`src/rtl/traffic_car_detector.sv`:
```
// Car detector front end for the traffic light controller.
// Each direction (EW, NS) synchronizes its raw loop sensor and debounces it.
// A detected car is latched as a pending request, with a "long wait" flag
// once it has been pending WAIT_LIMIT cycles. A request is dropped when the
// controller shows green for that direction.
module traffic_car_detector #(
  parameter int DEBOUNCE   = 4,
  parameter int WAIT_LIMIT = 16,
  parameter int CNT_W      = 5
) (
  input  logic       clock,
  input  logic       reset,
  input  logic       EWSense,
  input  logic       NSSense,
  input  logic [1:0] EWLite,
  input  logic [1:0] NSLite,
  output logic [1:0] EWCar,
  output logic [1:0] NSCar
);

  typedef enum logic [1:0] {
    IDLE   = 2'd0,
    ARM    = 2'd1,
    WAIT   = 2'd2,
    SERVED = 2'd3
  } state_e;

  localparam logic [1:0]       LITE_GREEN = 2'b10;
  localparam logic [CNT_W-1:0] CNT_ZERO   = '0;
  localparam logic [CNT_W-1:0] CNT_ONE    = CNT_W'(1);
  localparam logic [CNT_W-1:0] DB_LAST    = CNT_W'(DEBOUNCE - 1);
  localparam logic [CNT_W-1:0] WAIT_MAX   = CNT_W'(WAIT_LIMIT);

  // Index 0 is the EW channel, index 1 is the NS channel.
  logic [1:0]      sense_w;
  logic [1:0][1:0] lite_w;
  logic [1:0][1:0] car_w;

  assign sense_w = {NSSense, EWSense};
  assign lite_w  = {NSLite, EWLite};
  assign EWCar   = car_w[0];
  assign NSCar   = car_w[1];

  for (genvar ch = 0; ch < 2; ch++) begin : g_chan
    logic             s1_q, s2_q;
    logic [CNT_W-1:0] dcnt_q, dcnt_d;
    logic [CNT_W-1:0] wcnt_q, wcnt_d;
    state_e           state_q, state_d;
    logic [1:0]       car_q, car_d;
    logic             green;

    // Only the exact green code counts as green; 2'b11 behaves like red.
    assign green      = (lite_w[ch] == LITE_GREEN);
    assign car_w[ch]  = car_q;

    // Two-flop synchronizer for the asynchronous loop sensor.
    always_ff @(posedge clock) begin
      if (reset) begin
        s1_q <= 1'b0;
        s2_q <= 1'b0;
      end else begin
        s1_q <= sense_w[ch];
        s2_q <= s1_q;
      end
    end

    // Next-state, counter and output decode for the request state machine.
    always_comb begin
      state_d = state_q;
      dcnt_d  = dcnt_q;
      wcnt_d  = wcnt_q;
      car_d   = 2'b00;
      case (state_q)
        IDLE: begin
          // A car seen while already green is served by that green.
          if (s2_q && !green) begin
            state_d = ARM;
            dcnt_d  = CNT_ONE;
          end
        end
        ARM: begin
          if (!s2_q || green) begin
            state_d = IDLE;
            dcnt_d  = CNT_ZERO;
          end else if (dcnt_q == DB_LAST) begin
            state_d = WAIT;
            wcnt_d  = CNT_ZERO;
          end else begin
            dcnt_d = dcnt_q + CNT_ONE;
          end
        end
        WAIT: begin
          // The request is latched: the sensor dropping does not cancel it.
          if (green) begin
            state_d = SERVED;
          end else if (wcnt_q != WAIT_MAX) begin
            wcnt_d = wcnt_q + CNT_ONE;
          end
        end
        SERVED: begin
          // Leaving through IDLE forces a full debounce for any later car.
          if (!green) begin
            state_d = IDLE;
          end
        end
        default: begin
          state_d = IDLE;
        end
      endcase
      // Outputs are registered from the next state so they move on the
      // same edge as the state transition.
      if (state_d == WAIT) begin
        car_d[0] = 1'b1;
        car_d[1] = (wcnt_d == WAIT_MAX);
      end
    end

    // State, counters and registered request outputs.
    always_ff @(posedge clock) begin
      if (reset) begin
        state_q <= IDLE;
        dcnt_q  <= CNT_ZERO;
        wcnt_q  <= CNT_ZERO;
        car_q   <= 2'b00;
      end else begin
        state_q <= state_d;
        dcnt_q  <= dcnt_d;
        wcnt_q  <= wcnt_d;
        car_q   <= car_d;
      end
    end
  end

endmodule

```
`config.mk`:
```
export PLATFORM = asap7
export DESIGN_NAME = traffic_car_detector
export DESIGN_NICKNAME = d
export VERILOG_FILES = /design/src/rtl/traffic_car_detector.sv
export SDC_FILE = /design/constraint.sdc
export NUM_CORES = 1
export LEC_CHECK = 0
export BUFFER_PORTS_ARGS = -buffer_cell BUFx2_ASAP7_75t_R
export CAP_MARGIN = 30
export CORE_MARGIN = 0.5
export CORE_UTILIZATION = 32
export CORNER = BC
export DETAILED_ROUTE_END_ITERATION = 8
export GPL_ROUTABILITY_DRIVEN = 0
export PLACE_DENSITY_LB_ADDON = 0.12
export SLEW_MARGIN = 10
export SYNTH_ARGS = -nofsm -noshare
export SYNTH_HDL_FRONTEND = slang
export SYNTH_SLANG_ARGS = --single-unit
```
`constraint.sdc`:
```
# times in ps, capacitances in fF
create_clock -name clock -period 530 [get_ports clock]
set_input_delay 0 -clock clock [delete_from_list [all_inputs] [get_ports clock]]
set_output_delay 0 -clock clock [all_outputs]
set_load 10 [all_outputs]
```
==> results of run 1 <==
-- area by class of cell --
type | instances | area, µm² | area share
repair buffers | 23 | 1.677 | 0.06127
well taps | 62 | 1.808 | 0.06606
inverters | 28 | 1.239 | 0.04528
clock buffers | 8 | 0.6269 | 0.02291
flip-flops and latches | 32 | 9.331 | 0.3410
multi-input cells | 124 | 12.68 | 0.4635
-- flip-flops by register name, summed over array words and instances (netlist names) --
name            count
g_chan.dcnt_q      10
g_chan.wcnt_q      10
g_chan.state_q      4
EWCar               2
NSCar               2
g_chan.s1_q         2
g_chan.s2_q         2
-- where the power goes --
part | switching [mW] | leakage, nW | total [mW] | internal, mW
clock | 0.0308 | 0.391 | 0.0528 | 0.0220
sequential | 0.00123 | 5.26 | 0.0926 | 0.0914
combinational | 0.00557 | 10.5 | 0.0110 | 0.00544
total | 0.0376 | 16.1 | 0.156 | 0.119
-- cells in the final DEF (no fill, tap or decap), types with 2 or more instances in the layout --
cell type	Yosys	final
AOI211x1	2	2
OR4x1	8	8
OR2x2	2	2
OR3x1	10	10
OA21x2	7	7
AND3x1	11	11
OR4x2	2	2
DFFHQNx1	32	32
OA211x2	3	3
XNOR2x2	4	4
AOI21x1	9	9
INVx1	27	27
OAI21x1	4	4
NAND2x1	14	14
NOR2x1	13	13
BUFx2	3	30
AND4x1	5	5
AO21x1	12	12
AND2x2	12	12
-- worst min-delay path by stage --
stage	from	to	slack (ps)	cells past startpoint
after floorplan	EWSense	g_chan[0].s1_q$_SDFF_PP0_	2	1
after global placement	NSSense	g_chan[1].s1_q$_SDFF_PP0_	14	2
after detailed placement	NSSense	g_chan[1].s1_q$_SDFF_PP0_	14	2
after CTS	NSLite[0]	NSCar[0]$_SDFF_PP0_	0.4	4
after global routing	NSLite[0]	NSCar[0]$_SDFF_PP0_	1	4
final	NSLite[0]	NSCar[0]$_SDFF_PP0_	2	4
-- worst max-delay path, cell delays in order, from the launching register on --
cell	delay (ps)
DFFHQNx1	51
NAND2x1	9
OR4x1	38
OR4x2	42
OA211x2	31
AOI21x1	14
AND5x2	30
-- kinds of logic after synthesis --
logic type | count (synthesis) | synth area share
flops | 32 | 0.3946
buf+inv | 33 | 0.06905
compound gates | 38 | 0.1782
simple gates | 81 | 0.3243
xor+xnor | 5 | 0.03391
-- metrics by stage --
| stage | setup WS [ps] | instances | utilization |
|---|---|---|---|
| after floorplan | 314.5 | 189 | - |
| after global placement | 308.5 | 257 | 0.3622 |
| after detailed placement | 305.1 | 257 | 0.3622 |
| after CTS | 307.3 | 277 | 0.3832 |
| after global routing | 301.3 | 277 | 0.3832 |
| final | 306.1 | 277 | 0.3832 |
-- repair_timing --
item                       CTS  global route
setup buffers                0             0
hold buffers                12             0
hold endpoints to repair    19             0
setup endpoints to repair    0             0
-- per-layer routing --
metal / vias to the layer above / track usage / wire length, µm
M7: - / 0 / 0
M6: 0 / 0 / 0
M5: 0 / 0.01997 / 7
M4: 14 / 0.01830 / 20
M3: 52 / 0.1002 / 179
M2: 848 / 0.1308 / 160
M1: 688 / - / -
==> metrics, run 1 <==
Initial Util 0.3312; ys async rst share 0; post-synthesis instance area 23.65 µm²; min Tclk post-route 223.9 ps; max_cap viols 0; root buf cell BUFx2; setup TNS after final layout 0 ps; RSZ-0062 raised after global routing no; hold slack 1.881 ps; Routed Antenna Nets 0; # rows 31; ANT cells 0; clk_skew 3.395 ps; Routed WL 367 µm; largest cells by area after synthesis DFFHQNx1, NAND2x1, INVx1, NOR2x1, AND2x2; syn nets ~200; FF-to-FF End NSCar[1]$_SDFF_PP0_; worst setup path start g_chan[1].dcnt_q[2]$_SDFFE_PP0P_; CTS resizes 0; worst vdd ir 1120 µV; H-Tree Depth 2; Final #Nets 222; Yosys reg bits 32; Area after DPL 25.86 µm²; clock buffer depth 2; first-pass GRT wire length between 600 and 700 µm; Worst EP required 559 ps; Hold WC Path Type in -> reg; Critical Path AT 253 ps; Final setup viols 0; count of cell types in the netlist 27; Hold Vio Cnt, Final 0; Die H 9.596 µm; most common cell in the netlist DFFHQNx1; Die W ~9.6 µm; Final HPWL DP 267.8 µm; DR vias/cell 5.783; top cell type's share of synthesized area 0.3946; type of origin of the critical path flop; fin. max-slew vios 0; Final Cycle Share 0.4224; largest area contributor in the synthesized netlist DFFHQNx1; CTS tree done; core area ~71 µm²; R2R Setup Slk 306 ps; Synth warnings 1; I/O Buffers 11; worst rel slew slack 0.7752; Routed WL per cell 1.325 µm; pwr dens 5718 mW/mm²; Clock Latency Late Sink 37 ps; DR pass1 iterations 2; synth-to-layout area growth 15.72%; # DRC 0; Syn Inst Count between 150 and 200; Tot GR Track Use 0.05489; design area 27.37 µm²; Crit Path Category reg -> reg; via count ~1.6k; Top FF cell, synth DFFHQNx1; Iter 0 DRT Violations 38; slew at the pin with the worst max-slew slack 71.94 ps; syn_area_per_cell 0.1251 µm²; GRT overflow 0; share of cells above drive strength 1 0.3023; LEAKAGE 16.12 nW; worst r2r src g_chan[1].dcnt_q[2]$_SDFFE_PP0P_; Setup crit end NSCar[1]$_SDFF_PP0_; IO Pins 12; fill count between 300 and 400; clock-pin slew on the worst setup and hold paths 22 ps; Seq/Total Area, Yosys 0.3946; TritonCTS buffer count 5; vias in the first global route roughly 1.5k; FF-to-FF path depth 6; status finished clean; CP Capture Type flop; clock sinks 32; Commonest cells post-synth DFFHQNx1, INVx1, NAND2x1, NOR2x1; Pwr Total between 150 and 200 µW; largest net degree at the start of global routing 18; Peak Freq 4467 MHz; Max FO, Critical Path 6; Die ar. roughly 92 µm²
Note: power is estimated with default switching activity, not from simulation.
==> run 2: changes to the inputs <==
==> constraint.sdc (replaced) <==
# times in ps, capacitances in fF
create_clock -name clock -period 200 [get_ports clock]
set_input_delay 0 -clock clock [delete_from_list [all_inputs] [get_ports clock]]
set_output_delay 0 -clock clock [all_outputs]
set_load 10 [all_outputs]
==> run 2 against run 1 <==
Against the previous run: critical path depth stayed put; setup slack worse by 300 ps; largest cell class unchanged; clock skew is 0.59 ps lower; critical path type unchanged; core utilization is 2.8 points higher; highest routed layer unchanged; first-iteration DRC count is 7.9% lower.
==> metrics, run 2 (synthesized netlist as in run 1, its figures left out) <==
Final HPWL DP 291.5 µm (+8.8%); Post-Place Setup Slack -2.624 ps (-307.7 ps); Hold WC Path Type in -> reg; Critical Path AT 224 ps (-29 ps); IO Pins 12 (unchanged); pwr dens 14570 mW/mm² (+150%); # DRC 0 (unchanged); Routed WL per cell 1.318 µm (-0.54%); Net Sw Frac 0.2417 (+0.001191); Final #Nets 244 (+9.9%); H-Tree Depth 2 (unchanged); R2R Setup Slk 5 ps (-301 ps); Peak Freq 5130 MHz (+15%); final worst slack 5.069 ps (-301.1 ps); RSZ-0062 raised after global routing no; largest net degree at the start of global routing 11 (-7); setup TNS after final layout 0 ps (unchanged); slew at the pin with the worst max-slew slack 40.63 ps (-31.31 ps); worst path buffer plus inverter count 0 (unchanged); Crit Path Category reg -> reg; Hold Crit Depth 5 (+1); CTS tree done; DR pass1 iterations 2 (unchanged); min Tclk post-route 194.9 ps (-28.95 ps); worst r2r src g_chan[0].dcnt_q[3]$_SDFFE_PP0P_; Die ar. 92.08 µm² (unchanged); worst vdd ir 2940 µV (+160%); design area 29.34 µm² (+7.2%); Critical Path Most Common Cell NAND2x1; FF-to-FF End EWCar[1]$_SDFF_PP0_; Die H 9.596 µm (unchanged); critical-path cell list AND3x1 > NAND2x1 > OR4x2 > NAND2x1 > OA21x2 > AND5x1; clock-pin slew on the worst setup and hold paths 24 ps (about the same); worst rel slew slack 0.8730 (+0.09784); clock share of power 0.346 (+0.008); Endpoint, Worst Hold g_chan[1].state_q[1]$_SDFF_PP0_; hold slack 3.632 ps (+1.751 ps); Hold Vio Cnt, Final 0 (unchanged); worst setup path start g_chan[0].dcnt_q[3]$_SDFFE_PP0P_; ANT cells 0 (unchanged); status finished clean; fin. max-slew vios 0 (unchanged); FF-to-FF path depth 6 (unchanged); Net Switching 103.3 µW (+170%); Routed WL 394 µm (+7.4%); Pwr Total 427.4 µW (+170%); I/O Buffers 11 (unchanged); P_int 324.0 µW (+170%); Seq pwr share 0.571 (-0.021); Final Cycle Share 0.9747 (+0.5522); root buf cell BUFx2; most frequent cells in the layout DFFHQNx1, BUFx2, INVx1, BUFx3, NAND2x1; vias in the first global route 1679 (+15%); CP max stage cell DFFHQNx2; clock buffer depth 2 (unchanged); Initial Util 0.3312 (unchanged); max_cap viols 0 (unchanged); GRT overflow 0 (unchanged); biggest regs g_chan.dcnt_q: 10 flops, g_chan.wcnt_q: 10 flops, g_chan.state_q: 4 flops; hold_sp NSLite[0]; Logic pwr share 0.083 (+0.013); CP Capture Type flop; family with the most delay on the worst path simple AND/OR/NAND/NOR gates; # rows 31 (unchanged); share of cells above drive strength 1 0.3755 (+0.07320); Iter 0 DRT Violations 35 (-7.9%); core area 71.41 µm² (unchanged); Routed Antenna Nets 0 (unchanged); Tot GR Track Use 0.05989 (+0.004998); Final setup viols 0 (unchanged); Area after DPL 27.54 µm² (+6.5%); Worst EP required 229 ps (-331 ps); type of origin of the critical path flop; Max FO, Critical Path 5 (-1); CP peak stage delay 44 ps (-7 ps); DR vias/cell 5.702 (-1.4%); synth-to-layout area growth 24.04%; Clock Latency Late Sink 37 ps (about the same); clk_skew 2.804 ps (-0.5912 ps); Die W 9.596 µm (unchanged); clock sinks 32 (unchanged); first-pass GRT wire length 701 µm (+12%); via count 1705 (+6.4%); LEAKAGE 19.12 nW (+19%); TritonCTS buffer count 5 (unchanged)
[run 2: worst max path at each step]
stage	endpoint	cells past startpoint	slack (ps)
2_1_floorplan	NSCar[1]$_SDFF_PP0_	6	-11
3_3_place_gp	NSCar[1]$_SDFF_PP0_	6	0.4
3_5_place_dp	NSCar[1]$_SDFF_PP0_	6	-3
4_1_cts	EWCar[1]$_SDFF_PP0_	6	3
5_1_grt	NSCar[1]$_SDFF_PP0_	6	0.1
6_report	EWCar[1]$_SDFF_PP0_	6	5
[run 2: per-layer routing]
layer | global-route usage | wire length, µm | vias up
M7 | 0 | 0 | -
M6 | 0 | 0 | 0
M1 | - | - | 732
M2 | 0.1390 | 174 | 907
M4 | 0.02059 | 21 | 13
M3 | 0.1150 | 190 | 53
M5 | 0.01759 | 7 | 0
[run 2: timing repair]
action                                 CTS  global route
setup buffers                            1             0
hold buffers                            14             0
resized for setup                        0             1
endpoints found under the hold margin   15             0
setup endpoints to repair                1             1
[run 2: tightest hold or removal path, stage by stage]
cell and delay (ps):
BUFx2 10, INVx1 7, NAND2x1 13, AO21x1 16, AOI21x1 7
[run 2: power groups by stage]
stage | sequential (mW) | clock (mW) | combinational [mW]
floorplan | 0.254 | 0 | 0.0213
global placement | 0.254 | 0 | 0.0295
detailed placement | 0.254 | 0 | 0.0296
CTS | 0.244 | 0.151 | 0.0356
global route | 0.244 | 0.158 | 0.0373
finish | 0.244 | 0.148 | 0.0355
[run 2: layout make-up]
type	count	area (µm²)
Clock buffer	8	0.6707
Fill cell	372	42.08
Inverter	28	1.239
Multi-Input combinational cell	124	12.70
Sequential cell	32	9.346
Tap cell	62	1.808
Timing Repair Buffer	45	3.572
[run 2: per-stage QoR]
step                std cells    util
floorplan                 189       -
global placement          276  0.3857
detailed placement        276  0.3857
CTS                       299  0.4106
global route              299  0.4108
finish                    299  0.4108
==> run 3: changes to the inputs <==
--- a/config.mk
+++ b/config.mk
@@ -13,6 +13,7 @@
 export DETAILED_ROUTE_END_ITERATION = 8
 export GPL_ROUTABILITY_DRIVEN = 0
 export PLACE_DENSITY_LB_ADDON = 0.12
+export REMOVE_ABC_BUFFERS = 1
 export SLEW_MARGIN = 10
 export SYNTH_ARGS = -nofsm -noshare
 export SYNTH_HDL_FRONTEND = slang
==> run 3 against run 2 <==
Against the previous run: via count decreased by 0.82%; largest cell class unchanged; largest power group unchanged; clock power decreased by 7%; design area decreased by 0.25%; combinational power decreased by 6.2%; wire length decreased by 1.8%; first-iteration DRC count decreased by 26%; critical endpoint is now NSCar[1]$_SDFF_PP0_; hold slack got worse by 2.3 ps; sequential share of layout area about the same; clock-buffer cell count decreased by 1; critical path depth unchanged; die area unchanged; core utilization decreased by 0.10 points.
==> metrics, run 3 (synthesized netlist as in run 1, its figures left out) <==
status finished clean; FF-to-FF path depth 6 (unchanged); worst vdd ir 3139 µV (+6.7%); share of cells above drive strength 1 0.3644 (-0.01112); core area 71.41 µm² (unchanged); worst rel slew slack 0.7590 (-0.1140); dpl cells 278 (+0.72%); slew at the pin with the worst max-slew slack 77.11 ps (+36.49 ps); clock-pin slew on the worst setup and hold paths 22 ps (-2 ps); Critical Path AT 224 ps (about the same); clock sinks 32 (unchanged); max_cap viols 0 (unchanged); clock buffer depth 2 (unchanged); worst setup path start g_chan[1].dcnt_q[3]$_SDFFE_PP0P_; final std cells w/o fill 298 (-0.33%); DR vias/cell 5.674 (-0.49%); Final Cycle Share 0.9775 (+0.002799); CP Capture Type flop; worst r2r src g_chan[1].dcnt_q[3]$_SDFFE_PP0P_; Final #Nets 244 (unchanged); synth-to-layout area growth 23.74%; CP peak stage delay 44 ps (about the same); Setup crit end NSCar[1]$_SDFF_PP0_; TritonCTS buffer count 5 (unchanged); Final HPWL DP 291.4 µm (about the same); via count 1691 (-0.82%); Max FO, Critical Path 4 (-1); RSZ-0062 raised after global routing yes; clk_skew 2.643 ps (-0.1609 ps); DR pass1 iterations 2 (unchanged); Final setup viols 0 (unchanged); root buf cell BUFx2; pwr dens 14200 mW/mm² (-2.5%); critical-path cell list NAND2x1 > OR4x1 > OR4x2 > OA211x2 > AOI21x1 > AND5x2; first-pass GRT wire length 677 µm (-3.4%); Routed WL per cell 1.299 µm (-1.4%); vias in the first global route 1635 (-2.6%); H-Tree Depth 2 (unchanged); Iter 0 DRT Violations 26 (-26%); Peak Freq 5115 MHz (-0.29%); most frequent cells in the layout DFFHQNx1, BUFx2, INVx1, BUFx3, NAND2x1; Multi-input gate area 12.68 µm² (-0.11%); Crit Path Category reg -> reg; Tot GR Track Use 0.05759 (-0.002297); GRT overflow 0 (unchanged); LEAKAGE 19.39 nW (+1.4%); Hold Vio Cnt, Final 0 (unchanged); Routed WL 387 µm (-1.8%); IO Pins 12 (unchanged); fill count 370 (-0.54%); register area 9.331 µm² (-0.16%); min Tclk post-route 195.5 ps (+0.5599 ps); Worst EP required 229 ps (about the same); Routed Antenna Nets 0 (unchanged); R2R Setup Slk 5 ps (about the same); post-layout util 0.4098 (-0.001021); Initial Util 0.3312 (unchanged); final worst slack 4.509 ps (-0.5599 ps); fin. max-slew vios 0 (unchanged); I/O Buffers 11 (unchanged); Clock Latency Late Sink 37 ps (about the same); # DRC 0 (unchanged); most common cell after layout, fill and taps aside DFFHQNx1; largest net degree at the start of global routing 18 (+7); Die W 9.596 µm (unchanged); CP max stage cell DFFHQNx1; CTS resizes 0 (unchanged); Post-Place Setup Slack 0.6611 ps (+3.285 ps); Die H 9.596 µm (unchanged); Hold WC Path Type in -> reg; Die ar. 92.08 µm² (unchanged); biggest regs g_chan.dcnt_q: 10 flops, g_chan.wcnt_q: 10 flops, g_chan.state_q: 4 flops; type of origin of the critical path flop; FF-to-FF End NSCar[1]$_SDFF_PP0_; CTS tree done; ANT cells 0 (unchanged); # rows 31 (unchanged)
[run 3: critical path: cells and delay by family, from the launching register on]
family	cells	cell delay, ps
AND/OR/NAND/NOR	4	102
flip-flops	1	44
AO/OA/AOI/OAI	2	41
[run 3: routing by layer]
layer | GRT usage | wire length [µm]
M2 | 0.1303 | 169
M4 | 0.01967 | 18
M7 | 0 | 0
M5 | 0.01474 | 7
M3 | 0.1153 | 192
M6 | 0 | 0
[run 3: worst min-delay path by stage]
stage	end	depth (start not counted)	slack [ps]	startpoint
global placement	g_chan[1].s1_q$_SDFF_PP0_	2	14	NSSense
CTS	g_chan[0].state_q[0]$_SDFF_PP0_	5	0.2	EWLite[0]
detailed placement	g_chan[1].s1_q$_SDFF_PP0_	2	14	NSSense
floorplan	g_chan[0].dcnt_q[0]$_SDFFE_PP0P_	1	-5	reset
finish	g_chan[0].state_q[0]$_SDFF_PP0_	5	1	EWLite[0]
global route	g_chan[0].state_q[0]$_SDFF_PP0_	5	0.8	EWLite[0]
[run 3: repair_timing]
action	CTS	global route
endpoints found under the hold margin	19	0
setup buffers	0	1
hold buffers	12	0
setup endpoints to repair	0	2
[run 3: through the flow]
stage | area [µm²] | setup TNS [ps] | hold slack [ps] | power, mW
floorplan | 23.26 | -19.55 | -5.266 | 0.2715
global placement | 27.70 | 0 | 13.85 | 0.2827
detailed placement | 27.70 | 0 | 14.02 | 0.2828
CTS | 29.17 | 0 | 0.2142 | 0.4197
global route | 29.26 | -0.7540 | 0.8058 | 0.4281
finish | 29.26 | 0 | 1.288 | 0.4155
[run 3: report_power, final]
| group | switching, mW | internal (mW) | leakage (nW) |
|---|---|---|---|
| Combinational | 0.0168 | 0.0165 | 13.7 |
| Clock | 0.0803 | 0.0577 | 0.391 |
| Sequential | 0.00198 | 0.242 | 5.26 |
[run 3: layout make-up]
class                      instances  area share
inverter                          28     0.04235
multi-input combinational        124      0.4335
sequential                        32      0.3189
tap                               62     0.06178
timing repair buffer              45      0.1231
clock buffer                       7     0.02043
